==> src/rtl/fetch_sequencer.sv <==
// Purpose: instruction-fetch PC sequencer. Drives the imem request and presents fetched PCs to the IF/ID register.
// Latency: an accepted fetch appears on pc_if/if_valid one cycle after imem_ready; a redirect takes effect on the next edge.
// Backpressure: imem_ready=0 holds the request at pc; stall=1 parks an accepted fetch in HOLD until ID releases it.
//
// Ports:
//   clk, rst             single clock, synchronous active-high reset
//   stall                ID-stage hold request
//   branch_taken/target  one-cycle redirect with its target PC
//   imem_ready           instruction memory completes the current fetch
//   pc, npc              current fetch address and pc + INC (mod 2^32)
//   imem_req             fetch request, high exactly in REQ
//   if_valid, pc_if      fetched-instruction valid flag and its address
//   fetch_count          number of accepted fetches (wraps at 16 bits)
module fetch_sequencer #(
    parameter logic [31:0] RESET_PC = 32'h00000000,
    parameter logic [31:0] INC      = 32'h00000001
) (
    input  logic        clk,
    input  logic        rst,
    input  logic        stall,
    input  logic        branch_taken,
    input  logic [31:0] branch_target,
    input  logic        imem_ready,
    output logic [31:0] pc,
    output logic [31:0] npc,
    output logic        imem_req,
    output logic        if_valid,
    output logic [31:0] pc_if,
    output logic [15:0] fetch_count
);

    typedef enum logic [1:0] {
        IDLE = 2'd0,
        REQ  = 2'd1,
        HOLD = 2'd2
    } state_t;

    state_t state;

    // 32-bit add naturally wraps at 2^32.
    assign npc      = pc + INC;
    assign imem_req = (state == REQ);

    always_ff @(posedge clk) begin
        if (rst) begin
            state       <= IDLE;
            pc          <= RESET_PC;
            pc_if       <= RESET_PC;
            if_valid    <= 1'b0;
            fetch_count <= 16'h0000;
        end else begin
            case (state)
                IDLE: begin
                    // Redirects are ignored until the first request is issued.
                    if_valid <= 1'b0;
                    state    <= REQ;
                end
                REQ: begin
                    if (branch_taken) begin
                        // Redirect wins over a completing fetch, which is dropped.
                        pc       <= branch_target;
                        if_valid <= 1'b0;
                        state    <= REQ;
                    end else if (imem_ready) begin
                        pc_if       <= pc;
                        if_valid    <= 1'b1;
                        fetch_count <= fetch_count + 16'd1;
                        if (stall) begin
                            // Keep pc so the parked instruction's successor is fetched on release.
                            state <= HOLD;
                        end else begin
                            pc <= npc;
                        end
                    end else begin
                        if_valid <= 1'b0;
                    end
                end
                HOLD: begin
                    if (branch_taken) begin
                        pc       <= branch_target;
                        if_valid <= 1'b0;
                        state    <= REQ;
                    end else if (!stall) begin
                        // ID consumes the parked instruction on this edge.
                        pc       <= npc;
                        if_valid <= 1'b0;
                        state    <= REQ;
                    end
                end
                default: begin
                    if_valid <= 1'b0;
                    state    <= IDLE;
                end
            endcase
        end
    end

endmodule

==> config.mk <==
export PLATFORM = ihp-sg13g2
export DESIGN_NAME = fetch_sequencer
export DESIGN_NICKNAME = d
export VERILOG_FILES = /design/src/rtl/fetch_sequencer.sv
export SDC_FILE = /design/constraint.sdc
export NUM_CORES = 1
export LEC_CHECK = 0
export ABC_AREA = 1
export CAP_MARGIN = 20
export CORE_MARGIN = 20
export CORE_UTILIZATION = 45
export CTS_CLUSTER_SIZE = 6
export DETAILED_ROUTE_END_ITERATION = 10
export DONT_BUFFER_PORTS = 1
export SLEW_MARGIN = 20
export SYNTH_ARGS = -nofsm -noshare
export SYNTH_HDL_FRONTEND = slang
export SYNTH_SLANG_ARGS = --single-unit
==> constraint.sdc <==
create_clock -name clk -period 7.72 [get_ports clk]
set_input_delay 1.544 -clock clk [delete_from_list [all_inputs] [get_ports clk]]
set_output_delay 1.544 -clock clk [all_outputs]
set_load 0.1 [all_outputs]
After elaboration in Yosys (flattened, before gate mapping):

Cells that the tools add are included.

* flip-flop bits (word level): 83
* output and inout port bits: 114

* add/subtract/negate cells: 2
* eq/ne operators: 5
* mux-type cells: 16
* bitwise logic cells: 1
* reductions and logical operators: 5

Operators by type and width (number)
* two-way mux 32 bit: 4
* case mux 32 bit (2 select lines): 1
* adder 32 x 1 -> 32 bit, second input constant: 1
* adder 16 x 1 -> 16 bit, second input constant: 1
* two-way mux 2 bit: 5
* inequality test 3 bit, second input constant: 3
* case mux 2 bit (3 select lines): 1
* AND reduction 3 bit: 2
* two-way mux 1 bit: 4
* equality test 2 x 1 -> 1 bit, second input constant: 1
* equality test 2 bit, second input constant: 1
* logical NOT 2 bit: 1
* case mux 1 bit (2 select lines): 1
* AND reduction 2 bit: 1
* nonzero test 2 bit: 1
* NOT 1 bit: 1

Longest topological paths before layout:

Gate-level depths: netlist of the first run.

* word-level depth: 5
* depth in mapped cells: 32

Least setup slack after synthesis of the first run:

OpenSTA, ideal clock, no wires.

* kind: register to output
* start point: register pc[2]
* end point: output npc[28]
* data arrival time: 3070 ps
* path slack: 3106 ps
* cell stages (with the launch flop): 12
* buffers on the path: 0
* path through: dfrbpq_1 inv_1 nor3_2 nand4_1 nor3_2 nand4_1 nor3_2 nand4_1 nor3_2 nand4_1 nor3_2 xnor2_1

* cells in the longest elaborated chain, start to end: 1

RTL lines
* from (decl): line 24 `output logic [31:0] pc,`
* from (signal assigned): line 61 `pc <= branch_target;`
* from (signal assigned): line 72 `pc <= npc;`
* from (signal assigned): line 80 `pc <= branch_target;`
* adder 32 x 1 -> 32 bit: line 41 `assign npc = pc + INC;`
* to (decl): line 25 `output logic [31:0] npc,`

Every way passes these cells.

Worst setup path after layout of the first run:

* start point: register pc[0]
* end point: output npc[28]

Same word-level chain as after synthesis.

==> results.toml, run 1 <==
[clock_network]
clock-sinks = 83
h-tree-depth = 4
cts_buffers = 17
cts-resized-gates = 0
cts_tree = "done"
clk_path_buf_depth = 2
clkTransAtPathRegs_ps = 30
insertion_delay_ps = 330
ctsHoldBuffers = 0
cts_setup_buffers = 0
root_buffer = "buf_4"

[pwr]
p_leak_nw = 503
p_int_w = 0.000790
vdd_drop_max_v = 0.00242
p_per_area_nw_per_um2 = 125
p_clk_share_pct = 25.8
switching_share_pct = 27.1
comb_power_share_pct = 10.1
p_seq_share_pct = 64.2
power.switching_w = 0.000293
p_total_w = 0.00108

[synth]
synth_top_cell_by_area = "dfrbpq_1"
synth_cells = 513
syn_area_um2 = 7700
ys_seq_area_share_pct = 52.8
synth_top_flop_cell = "dfrbpq_1"
synth.area.top_cells = "dfrbpq_1 53%, a21oi_1 11%, o21ai_1 7.0%, inv_1 5.4%, nand2_1 5.2%"
synth.top_cell.area_share_pct = 52.8
yosys.cell_count.top_type = "a21oi_1"
ys_seq_elements = 83
post_synth.cell_area_avg_um2 = 15.0
synth.distinct_cells = 21
ys_top_cells_by_count = "94 x a21oi_1, 83 x dfrbpq_1, 76 x inv_1"
yosysWarnings = 1

[floorplan]
die_w_um = 171
die_area_um2 = 29200
die_h_um = 171
ios = 151
start_util_pct = 47.3
rows = 33
core_um2 = 16300
taps = 0

[outcome]
status = "finished with violations"
violations = "max-fanout violations"

[timing]
finalCritPeriodShare_pct = 73.0
grt_setup_unrepaired = "false"
setup_viol = 0
hold_viol_final = 0
tightest_slew_ps = 959
fin_skew_ps = 7.44
setup_tns_ps = 0
maxSlewHeadroom_pct = 61.7
slew_violations = 0
layout_setup_ws_ps = 2080
max_freq_mhz = 177
drv_fanout = 1
min_period_ps = 5640

[critical_path]
worstSetupPathType = "flip-flop to output port"
cp_slowest_cell = "xnor2_1"
crit_fanout = 8
worstReg2RegStart = "pc[0]"
crit_arrival_ps = 4090
crit_chain = "nand2_2, nor3_2, nand4_1, nor3_2, nand4_1, nor3_2, nand4_1, nor3_2, nand4_1, nor3_2, xnor2_1"
cp-start-kind = "flip-flop"
critPathLaunch = "pc[0]"
critPathRequiredTime_ps = 6180
slowest_delay_ps = 790
end_kind = "output port"
cp_common_cell = "nor3_2"

[placed_design]
place_congestion = 0.526
port_buffers = 0
postPlaceCellArea_um2 = 8240
hpwl_mm = 13.3
pre_cts_ws_ps = 2400

[final_layout]
area_growth_pct = 13.1
fin_area_um2 = 8710
drive_gt1_share_pct = 4.53
fill_cells = 944
nets = 644
antennaDiodeCount = 0

[routing]
totalWireLength_mm = 16.8
detail-route-antenna-nets = 0
drc_errors = 0
wire_per_inst_um = 27.2
first_pass_iters = 6
vias = 3507
wl_metal4_um = 176
wl_metal2_mm = 9.24
vias_per_cell = 5.67
dr_wl_metal3_mm = 7.41
drt_iter0_drc = 135
highest_layer = "Metal4"

[hold_path]
hold_path_class = "flip-flop to flip-flop"
hold_start = "pc[28]"

[grt]
grt_usage_pct = 7.72
grt_pass1_vias = 3407
grt_max_degree = 54
grt_pass1_wl_mm = 24.8
grt_antenna_before_repair = 0
overflow = 0

[run]
max_cap_violations = 0
per-layer routing:
layer | vias to the layer above | track usage [%]
Metal5 | - | 0
Metal4 | 0 | 0.173
Metal3 | 38 | 12.0
Metal2 | 1597 | 19.6
Metal1 | 1872 | -
registers in the layout, summed over array words and instances (netlist names):
signal	cells
pc	32
pc_if	32
fetch_count	16
state	2
if_valid	1
power by group through the flow:
stage               sequential (W)  clock (W)  combinational [W]
detailed placement        0.000703          0           0.000109
floorplan                 0.000696          0          0.0000978
global placement          0.000702          0           0.000107
CTS                       0.000696   0.000288           0.000109
global route              0.000698   0.000305           0.000118
finish                    0.000695   0.000279           0.000109
through the flow:
step | std cells | hold slack (ps) | utilization (%)
finish | 618 | 329 | 53.5
global route | 618 | 356 | 53.5
CTS | 618 | 330 | 53.5
floorplan | 595 | 346 | -
detailed placement | 588 | 320 | 50.6
global placement | 588 | 313 | 50.6
cells by family after synthesis:
group	synth area share (%)
compound gates	20.2
xor+xnor	3.39
buf+inv	8.30
flops	52.8
other cells	0.0943
simple gates	15.2
layout make-up:
| class | instances | area (um^2) | area share, % |
|---|---|---|---|
| flip-flops and latches | 83 | 4070 | 46.7 |
| tie cells | 83 | 602 | 6.92 |
| clock inverters | 13 | 70.8 | 0.813 |
| repair buffers | 24 | 174 | 2.00 |
| clock buffers | 17 | 392 | 4.50 |
| multi-input cells | 322 | 2990 | 34.3 |
| inverters | 76 | 414 | 4.75 |
path summary, 6_finish.rpt:
check	endpoint	depth (start not counted)	slack (ps)
setup / recovery	npc[28]	11	2080
hold reg to reg	pc_if[28]	2	330
hold / removal	pc_if[28]	2	330
setup reg to reg	pc[28]	13	3600
cell usage in the layout, fill, tap and decap left out, drive strengths merged:
master,n
buf,41
nand2b,1
nor2b,11
xnor2,17
nor2,27
nand2,59
tiehi,83
nand4,6
nor3,23
o21ai,59
a22oi,1
inv,89
a221oi,9
nand3,7
and2,5
a21oi,96
dfrbpq,83
xor2,1
critical path: cells and delay by family (launching register included):
kind,cells,cell delay [ps]
XOR/XNOR,1,790
flip-flops,1,530
AND/OR/NAND/NOR,10,2440
(Power assumes the default switching activity.)
==> run 2: changes to the inputs <==
- clock period: 7.72 -> 5.85 ns (I/O delays scaled with it)
==> run 2 against run 1 <==
Net effect: the flow still finishes with violations (max-fanout violations); hold slack gained 5.3 ps; clock power increased by 32%; design area rose by 0.50%; combinational power grew 36%; die area is the same; via count up 3.0%; cell count up 0.97%; sequential power increased by 32%; clock-buffer cell count did not move; non-clock buffer count up 6; first-iteration DRC count decreased by 10%.
==> results.toml, run 2 (synthesis gave the netlist of run 1 again) <==
[outcome]
status = "finished with violations"
violations = "max-fanout violations"

[floorplan]
taps = 0
die_w_um = 171
ios = 151
rows = 33
die_h_um = 171
core_um2 = 16300
die_area_um2 = 29200
start_util_pct = 47.3

[routing]
totalWireLength_mm = 16.6
dr_wl_metal3_mm = 7.34
first_pass_iters = 4
vias_per_cell = 5.79
detail-route-antenna-nets = 0
drc_errors = 0
wire_per_inst_um = 26.7
wl_metal2_mm = 9.02
vias = 3611
wl_metal4_um = 266
drt_iter0_drc = 121

[clock_network]
clkTransAtPathRegs_ps = 30
cts-resized-gates = 0
insertion_delay_ps = 330
h-tree-depth = 4
root_buffer = "buf_4"
clock-sinks = 83
cts_buffers = 17
ctsHoldBuffers = 0
cts_tree = "done"
cts_setup_buffers = 0
clk_path_buf_depth = 2

[critical_path]
worstReg2RegStart = "pc[2]"
crit_chain = "inv_1, nor3_2, nand4_1, nor3_2, nand4_1, nor3_2, nand4_1, nor3_2, nand4_1, nor3_2, xnor2_1"
worstSetupPathType = "flip-flop to output port"
path_depth = 11
reg2reg_depth = 13
cp_common_cell = "nor3_2"
r2r_slack_ps = 1700
crit_family = "simple AND/OR/NAND/NOR gates"
timing.rr.end = "pc[28]"
cp-start-kind = "flip-flop"
crit_buf_inv = 1
crit_fanout = 8
cp_slowest_cell = "xnor2_1"
cp-endpoint = "npc[28]"
critPathRequiredTime_ps = 4680
end_kind = "output port"
crit_arrival_ps = 4120
slowest_delay_ps = 800
critPathLaunch = "pc[2]"

[final_layout]
layout.cells.non_filler = 624
fin_area_um2 = 8750
area_growth_pct = 13.6
fill_cells = 935
nets = 650
top_regs = "pc: 32 flops, pc_if: 32 flops, fetch_count: 16 flops"
layout_common_cells = "94 x a21oi_1, 89 x inv_1, 83 x dfrbpq_1, 83 x tiehi, 59 x o21ai_1"
final_util_pct = 53.7
antennaDiodeCount = 0
drive_gt1_share_pct = 4.49
final_common_cell = "a21oi_1"

[timing]
setup_tns_ps = 0
max_freq_mhz = 189
drv_fanout = 1
min_period_ps = 5290
hold_viol_final = 0
holdWs_ps = 334
tightest_slew_ps = 960
maxSlewHeadroom_pct = 61.7
fin_skew_ps = 4.25
grt_setup_unrepaired = "false"
slew_violations = 0
finalCritPeriodShare_pct = 90.3
setup_viol = 0

[pwr]
p_leak_nw = 498
vdd_drop_max_v = 0.00399
p_per_area_nw_per_um2 = 163

[grt]
overflow = 0
grt_antenna_before_repair = 0
grt_max_degree = 54
grt_pass1_wl_mm = 24.9
grt_usage_pct = 7.72
grt_pass1_vias = 3541

[placed_design]
placed_cells = 594
port_buffers = 0
postPlaceCellArea_um2 = 8290
place_congestion = 0.525
hpwl_mm = 13.2

[hold_path]
hold_path_class = "flip-flop to flip-flop"

[run]
max_cap_violations = 0
run 2: cell types whose count changed in the layout (fill, tap and decap cells not counted), sizes merged:
cell,delta
buf,+6
run 2: through the flow:
| step | total power, W | worst slack, ps |
|---|---|---|
| floorplan | 0.00105 | 1610 |
| global placement | 0.00107 | 1090 |
| detailed placement | 0.00107 | 900 |
| CTS | 0.00144 | 535 |
| global route | 0.00148 | 242 |
| finish | 0.00143 | 565 |
run 2: how the worst min path moves through the flow:
stage | cells past startpoint | to | from
5_1_grt | 2 | pc_if[28] | pc[28]
3_5_place_dp | 2 | pc_if[28] | pc[28]
6_report | 2 | pc_if[28] | pc[28]
3_3_place_gp | 2 | pc_if[28] | pc[28]
2_1_floorplan | 3 | state[0] | state[0]
4_1_cts | 2 | pc_if[28] | pc[28]
run 2: final cells by class:
type                    count  area (um^2)  share of cell area, %
flip-flops and latches     83         4070                   46.5
multi-input cells         322         2990                   34.1
tie cells                  83          602                   6.89
inverters                  76          414                   4.73
clock buffers              17          392                   4.48
repair buffers             30          218                   2.49
clock inverters            13         70.8                  0.809
run 2: tightest hold or removal path, cell delays in order (launching register included):
cell	delay (ps)
dfrbpq_1	180
inv_1	60
a21oi_1	70
run 2: power breakdown:
part	internal, W	switching (W)	total (W)
clock network	0.000213	0.000154	0.000367
logic	0.0000264	0.000122	0.000148
registers	0.000804	0.000110	0.000915
total	0.00104	0.000386	0.00143
run 2: layer usage:
layer / vias to the layer above / part of all wire, % / GRT usage [%]
Metal5: - / 0.10 / 0
Metal4: 4 / 1.6 / 0
Metal3: 76 / 44 / 12.3
Metal2: 1643 / 54 / 19.4
Metal1: 1888 / - / -
==> run 3: changes to the inputs <==
- ABC_AREA: 1 -> 0
- CORE_UTILIZATION: 45 -> 35
==> run 3 against run 2 <==
Net effect: the run still ends with max-fanout violations unresolved; largest power group unchanged; via count increased by 22%; non-clock buffer count up 13; sequential power fell by 9.2%; clock-buffer cell count stayed put; critical path depth down 5; wire length up 37%; sequential cell count is the same; sequential share of layout area is 7.6 points lower; synthesized area increased by 23%; design area up 20%; maximum frequency up 33%; total power rose by 11%.
==> results.toml, run 3 <==
[synth]
synth.area.top_cells = "dfrbpq_1 43%, a21oi_1 7.0%, nand2_1 7.0%, xnor2_1 4.3%, buf_1 3.9%"
synth_cells = 632
ys_top_cells_by_count = "91 x nand2_1, 83 x dfrbpq_1, 73 x a21oi_1"
synth_top_flop_cell = "dfrbpq_1"
ys_seq_area_share_pct = 43.1
synth.distinct_cells = 33
syn_area_um2 = 9440
synth.top_cell.area_share_pct = 43.1
yosysWarnings = 1
synth_top_cell_by_area = "dfrbpq_1"
post_synth.cell_area_avg_um2 = 14.9
ys_seq_elements = 83
yosys.cell_count.top_type = "nand2_1"

[critical_path]
worstSetupPathType = "flip-flop to output port"
critPathRequiredTime_ps = 4680
cp-start-kind = "flip-flop"
crit_fanout = 8
crit_arrival_ps = 2810
end_kind = "output port"

[final_layout]
final_common_cell = "nand2_1"
nets = 736
top_regs = "pc: 32 flops, pc_if: 32 flops, fetch_count: 16 flops"
drive_gt1_share_pct = 3.38
area_growth_pct = 10.9
layout_common_cells = "91 x nand2_1, 83 x dfrbpq_1, 83 x tiehi"
antennaDiodeCount = 0

[routing]
first_pass_iters = 4
vias = 4388
wire_per_inst_um = 32.1
drc_errors = 0
detail-route-antenna-nets = 0
vias_per_cell = 6.18
totalWireLength_mm = 22.8
drt_iter0_drc = 233

[floorplan]
taps = 0
rows = 42
core_um2 = 26000
start_util_pct = 36.3
die_area_um2 = 41700
ios = 151
die_h_um = 204
die_w_um = 204

[timing]
setup_tns_ps = 0
max_freq_mhz = 251
layout_setup_ws_ps = 1870
finalCritPeriodShare_pct = 68.0
drv_fanout = 1
grt_setup_unrepaired = "false"
fin_skew_ps = 7.42
min_period_ps = 3980
setup_viol = 0
tightest_slew_ps = 928
hold_viol_final = 0
slew_violations = 0
maxSlewHeadroom_pct = 63.0

[grt]
overflow = 0
grt_max_degree = 87
grt_antenna_before_repair = 0
grt_pass1_wl_mm = 33.6
grt_usage_pct = 7.27
grt_pass1_vias = 4373

[clock_network]
clock-sinks = 83
cts_setup_buffers = 0
clkTransAtPathRegs_ps = 30
root_buffer = "buf_8"
insertion_delay_ps = 300
cts-resized-gates = 0
clk_path_buf_depth = 2
cts_tree = "done"
h-tree-depth = 4
cts_buffers = 17
ctsHoldBuffers = 0

[pwr]
vdd_drop_max_v = 0.00419
p_leak_nw = 1010
p_per_area_nw_per_um2 = 151

[placed_design]
place_congestion = 0.539
pre_cts_ws_ps = 2170
port_buffers = 0
hpwl_mm = 17.3

[outcome]
violations = "max-fanout violations"
status = "finished with violations"

[hold_path]
hold_path_class = "flip-flop to flip-flop"

[run]
max_cap_violations = 0
==> run 3: changes by cell type after synthesis, moves of 15 or more <==
cell | before | now
xor2_1 | 1 | 18
buf_2 | 0 | 16
inv_1 | 76 | 16
nand4_1 | 6 | 25
and3_1 | 0 | 15
nand2_1 | 55 | 91
o21ai_1 | 59 | 31
a21oi_1 | 94 | 73
buf_1 | 31 | 51
and2_1 | 5 | 20
==> run 3: report_power, final <==
group          internal [W]  switching [W]
registers          0.000787      0.0000435
logic             0.0000258       0.000108
clock network      0.000416       0.000199
total               0.00123       0.000350
==> run 3: cell type report <==
class                   count  area, um^2
repair buffers             43         312
clock buffers              17         749
clock inverters            13        70.8
inverters                  16        87.1
flip-flops and latches     83        4070
fillers                  1646       15500
multi-input cells         455        4580
tie cells                  83         602
==> run 3: per-stage QoR <==
stage,hold WS [ps],area [um^2],instances,power (W),util [%]
final,340,10500,710,0.00158,40.3
after global routing,361,10500,710,0.00163,40.3
after CTS,340,10500,710,0.00159,40.3
after detailed placement,329,9650,680,0.000972,37.1
after global placement,327,9650,680,0.000972,37.1
after floorplan,298,10000,714,0.000963,-
==> run 3: final timing paths <==
| kind | depth (start not counted) | to | startpoint | slack, ps |
|---|---|---|---|---|
| min reg2reg | 1 | state[0] | state[1] | 340 |
| min | 1 | state[0] | state[1] | 340 |
| max | 6 | npc[27] | pc[2] | 1870 |
| max reg2reg | 7 | pc[27] | pc[2] | 3700 |
==> run 3: per-layer routing <==
metal / global-route usage, % / up-vias / wire length (um)
Metal3: 12.1 / 82 / 10600
Metal1: - / 2269 / -
Metal2: 17.6 / 2037 / 11700
Metal4: 0 / 0 / 399
Metal5: 0 / - / 0
==> run 3: cells by family (layout without fill, tap and decap cells) <==
kind of cell | Yosys count | in the layout | share of synthesized area [%]
AOI/OAI and AO/OA | 130 | 130 | 13.4
xor gates and xnor gates | 46 | 46 | 7.08
buffers and inverters | 93 | 89 | 8.31
DFF | 83 | 83 | 43.1
muxes | 10 | 10 | 1.92
other | 1 | 83 | 0.0769
and+or+nand+nor | 269 | 269 | 26.1
==> run 3: worst max-delay path, cell delays in order, from the launching register on <==
cell	delay (ps)
dfrbpq_1	540
nand4_1	330
nor3_2	240
buf_1	210
buf_1	210
nand4_1	230
xnor2_1	760
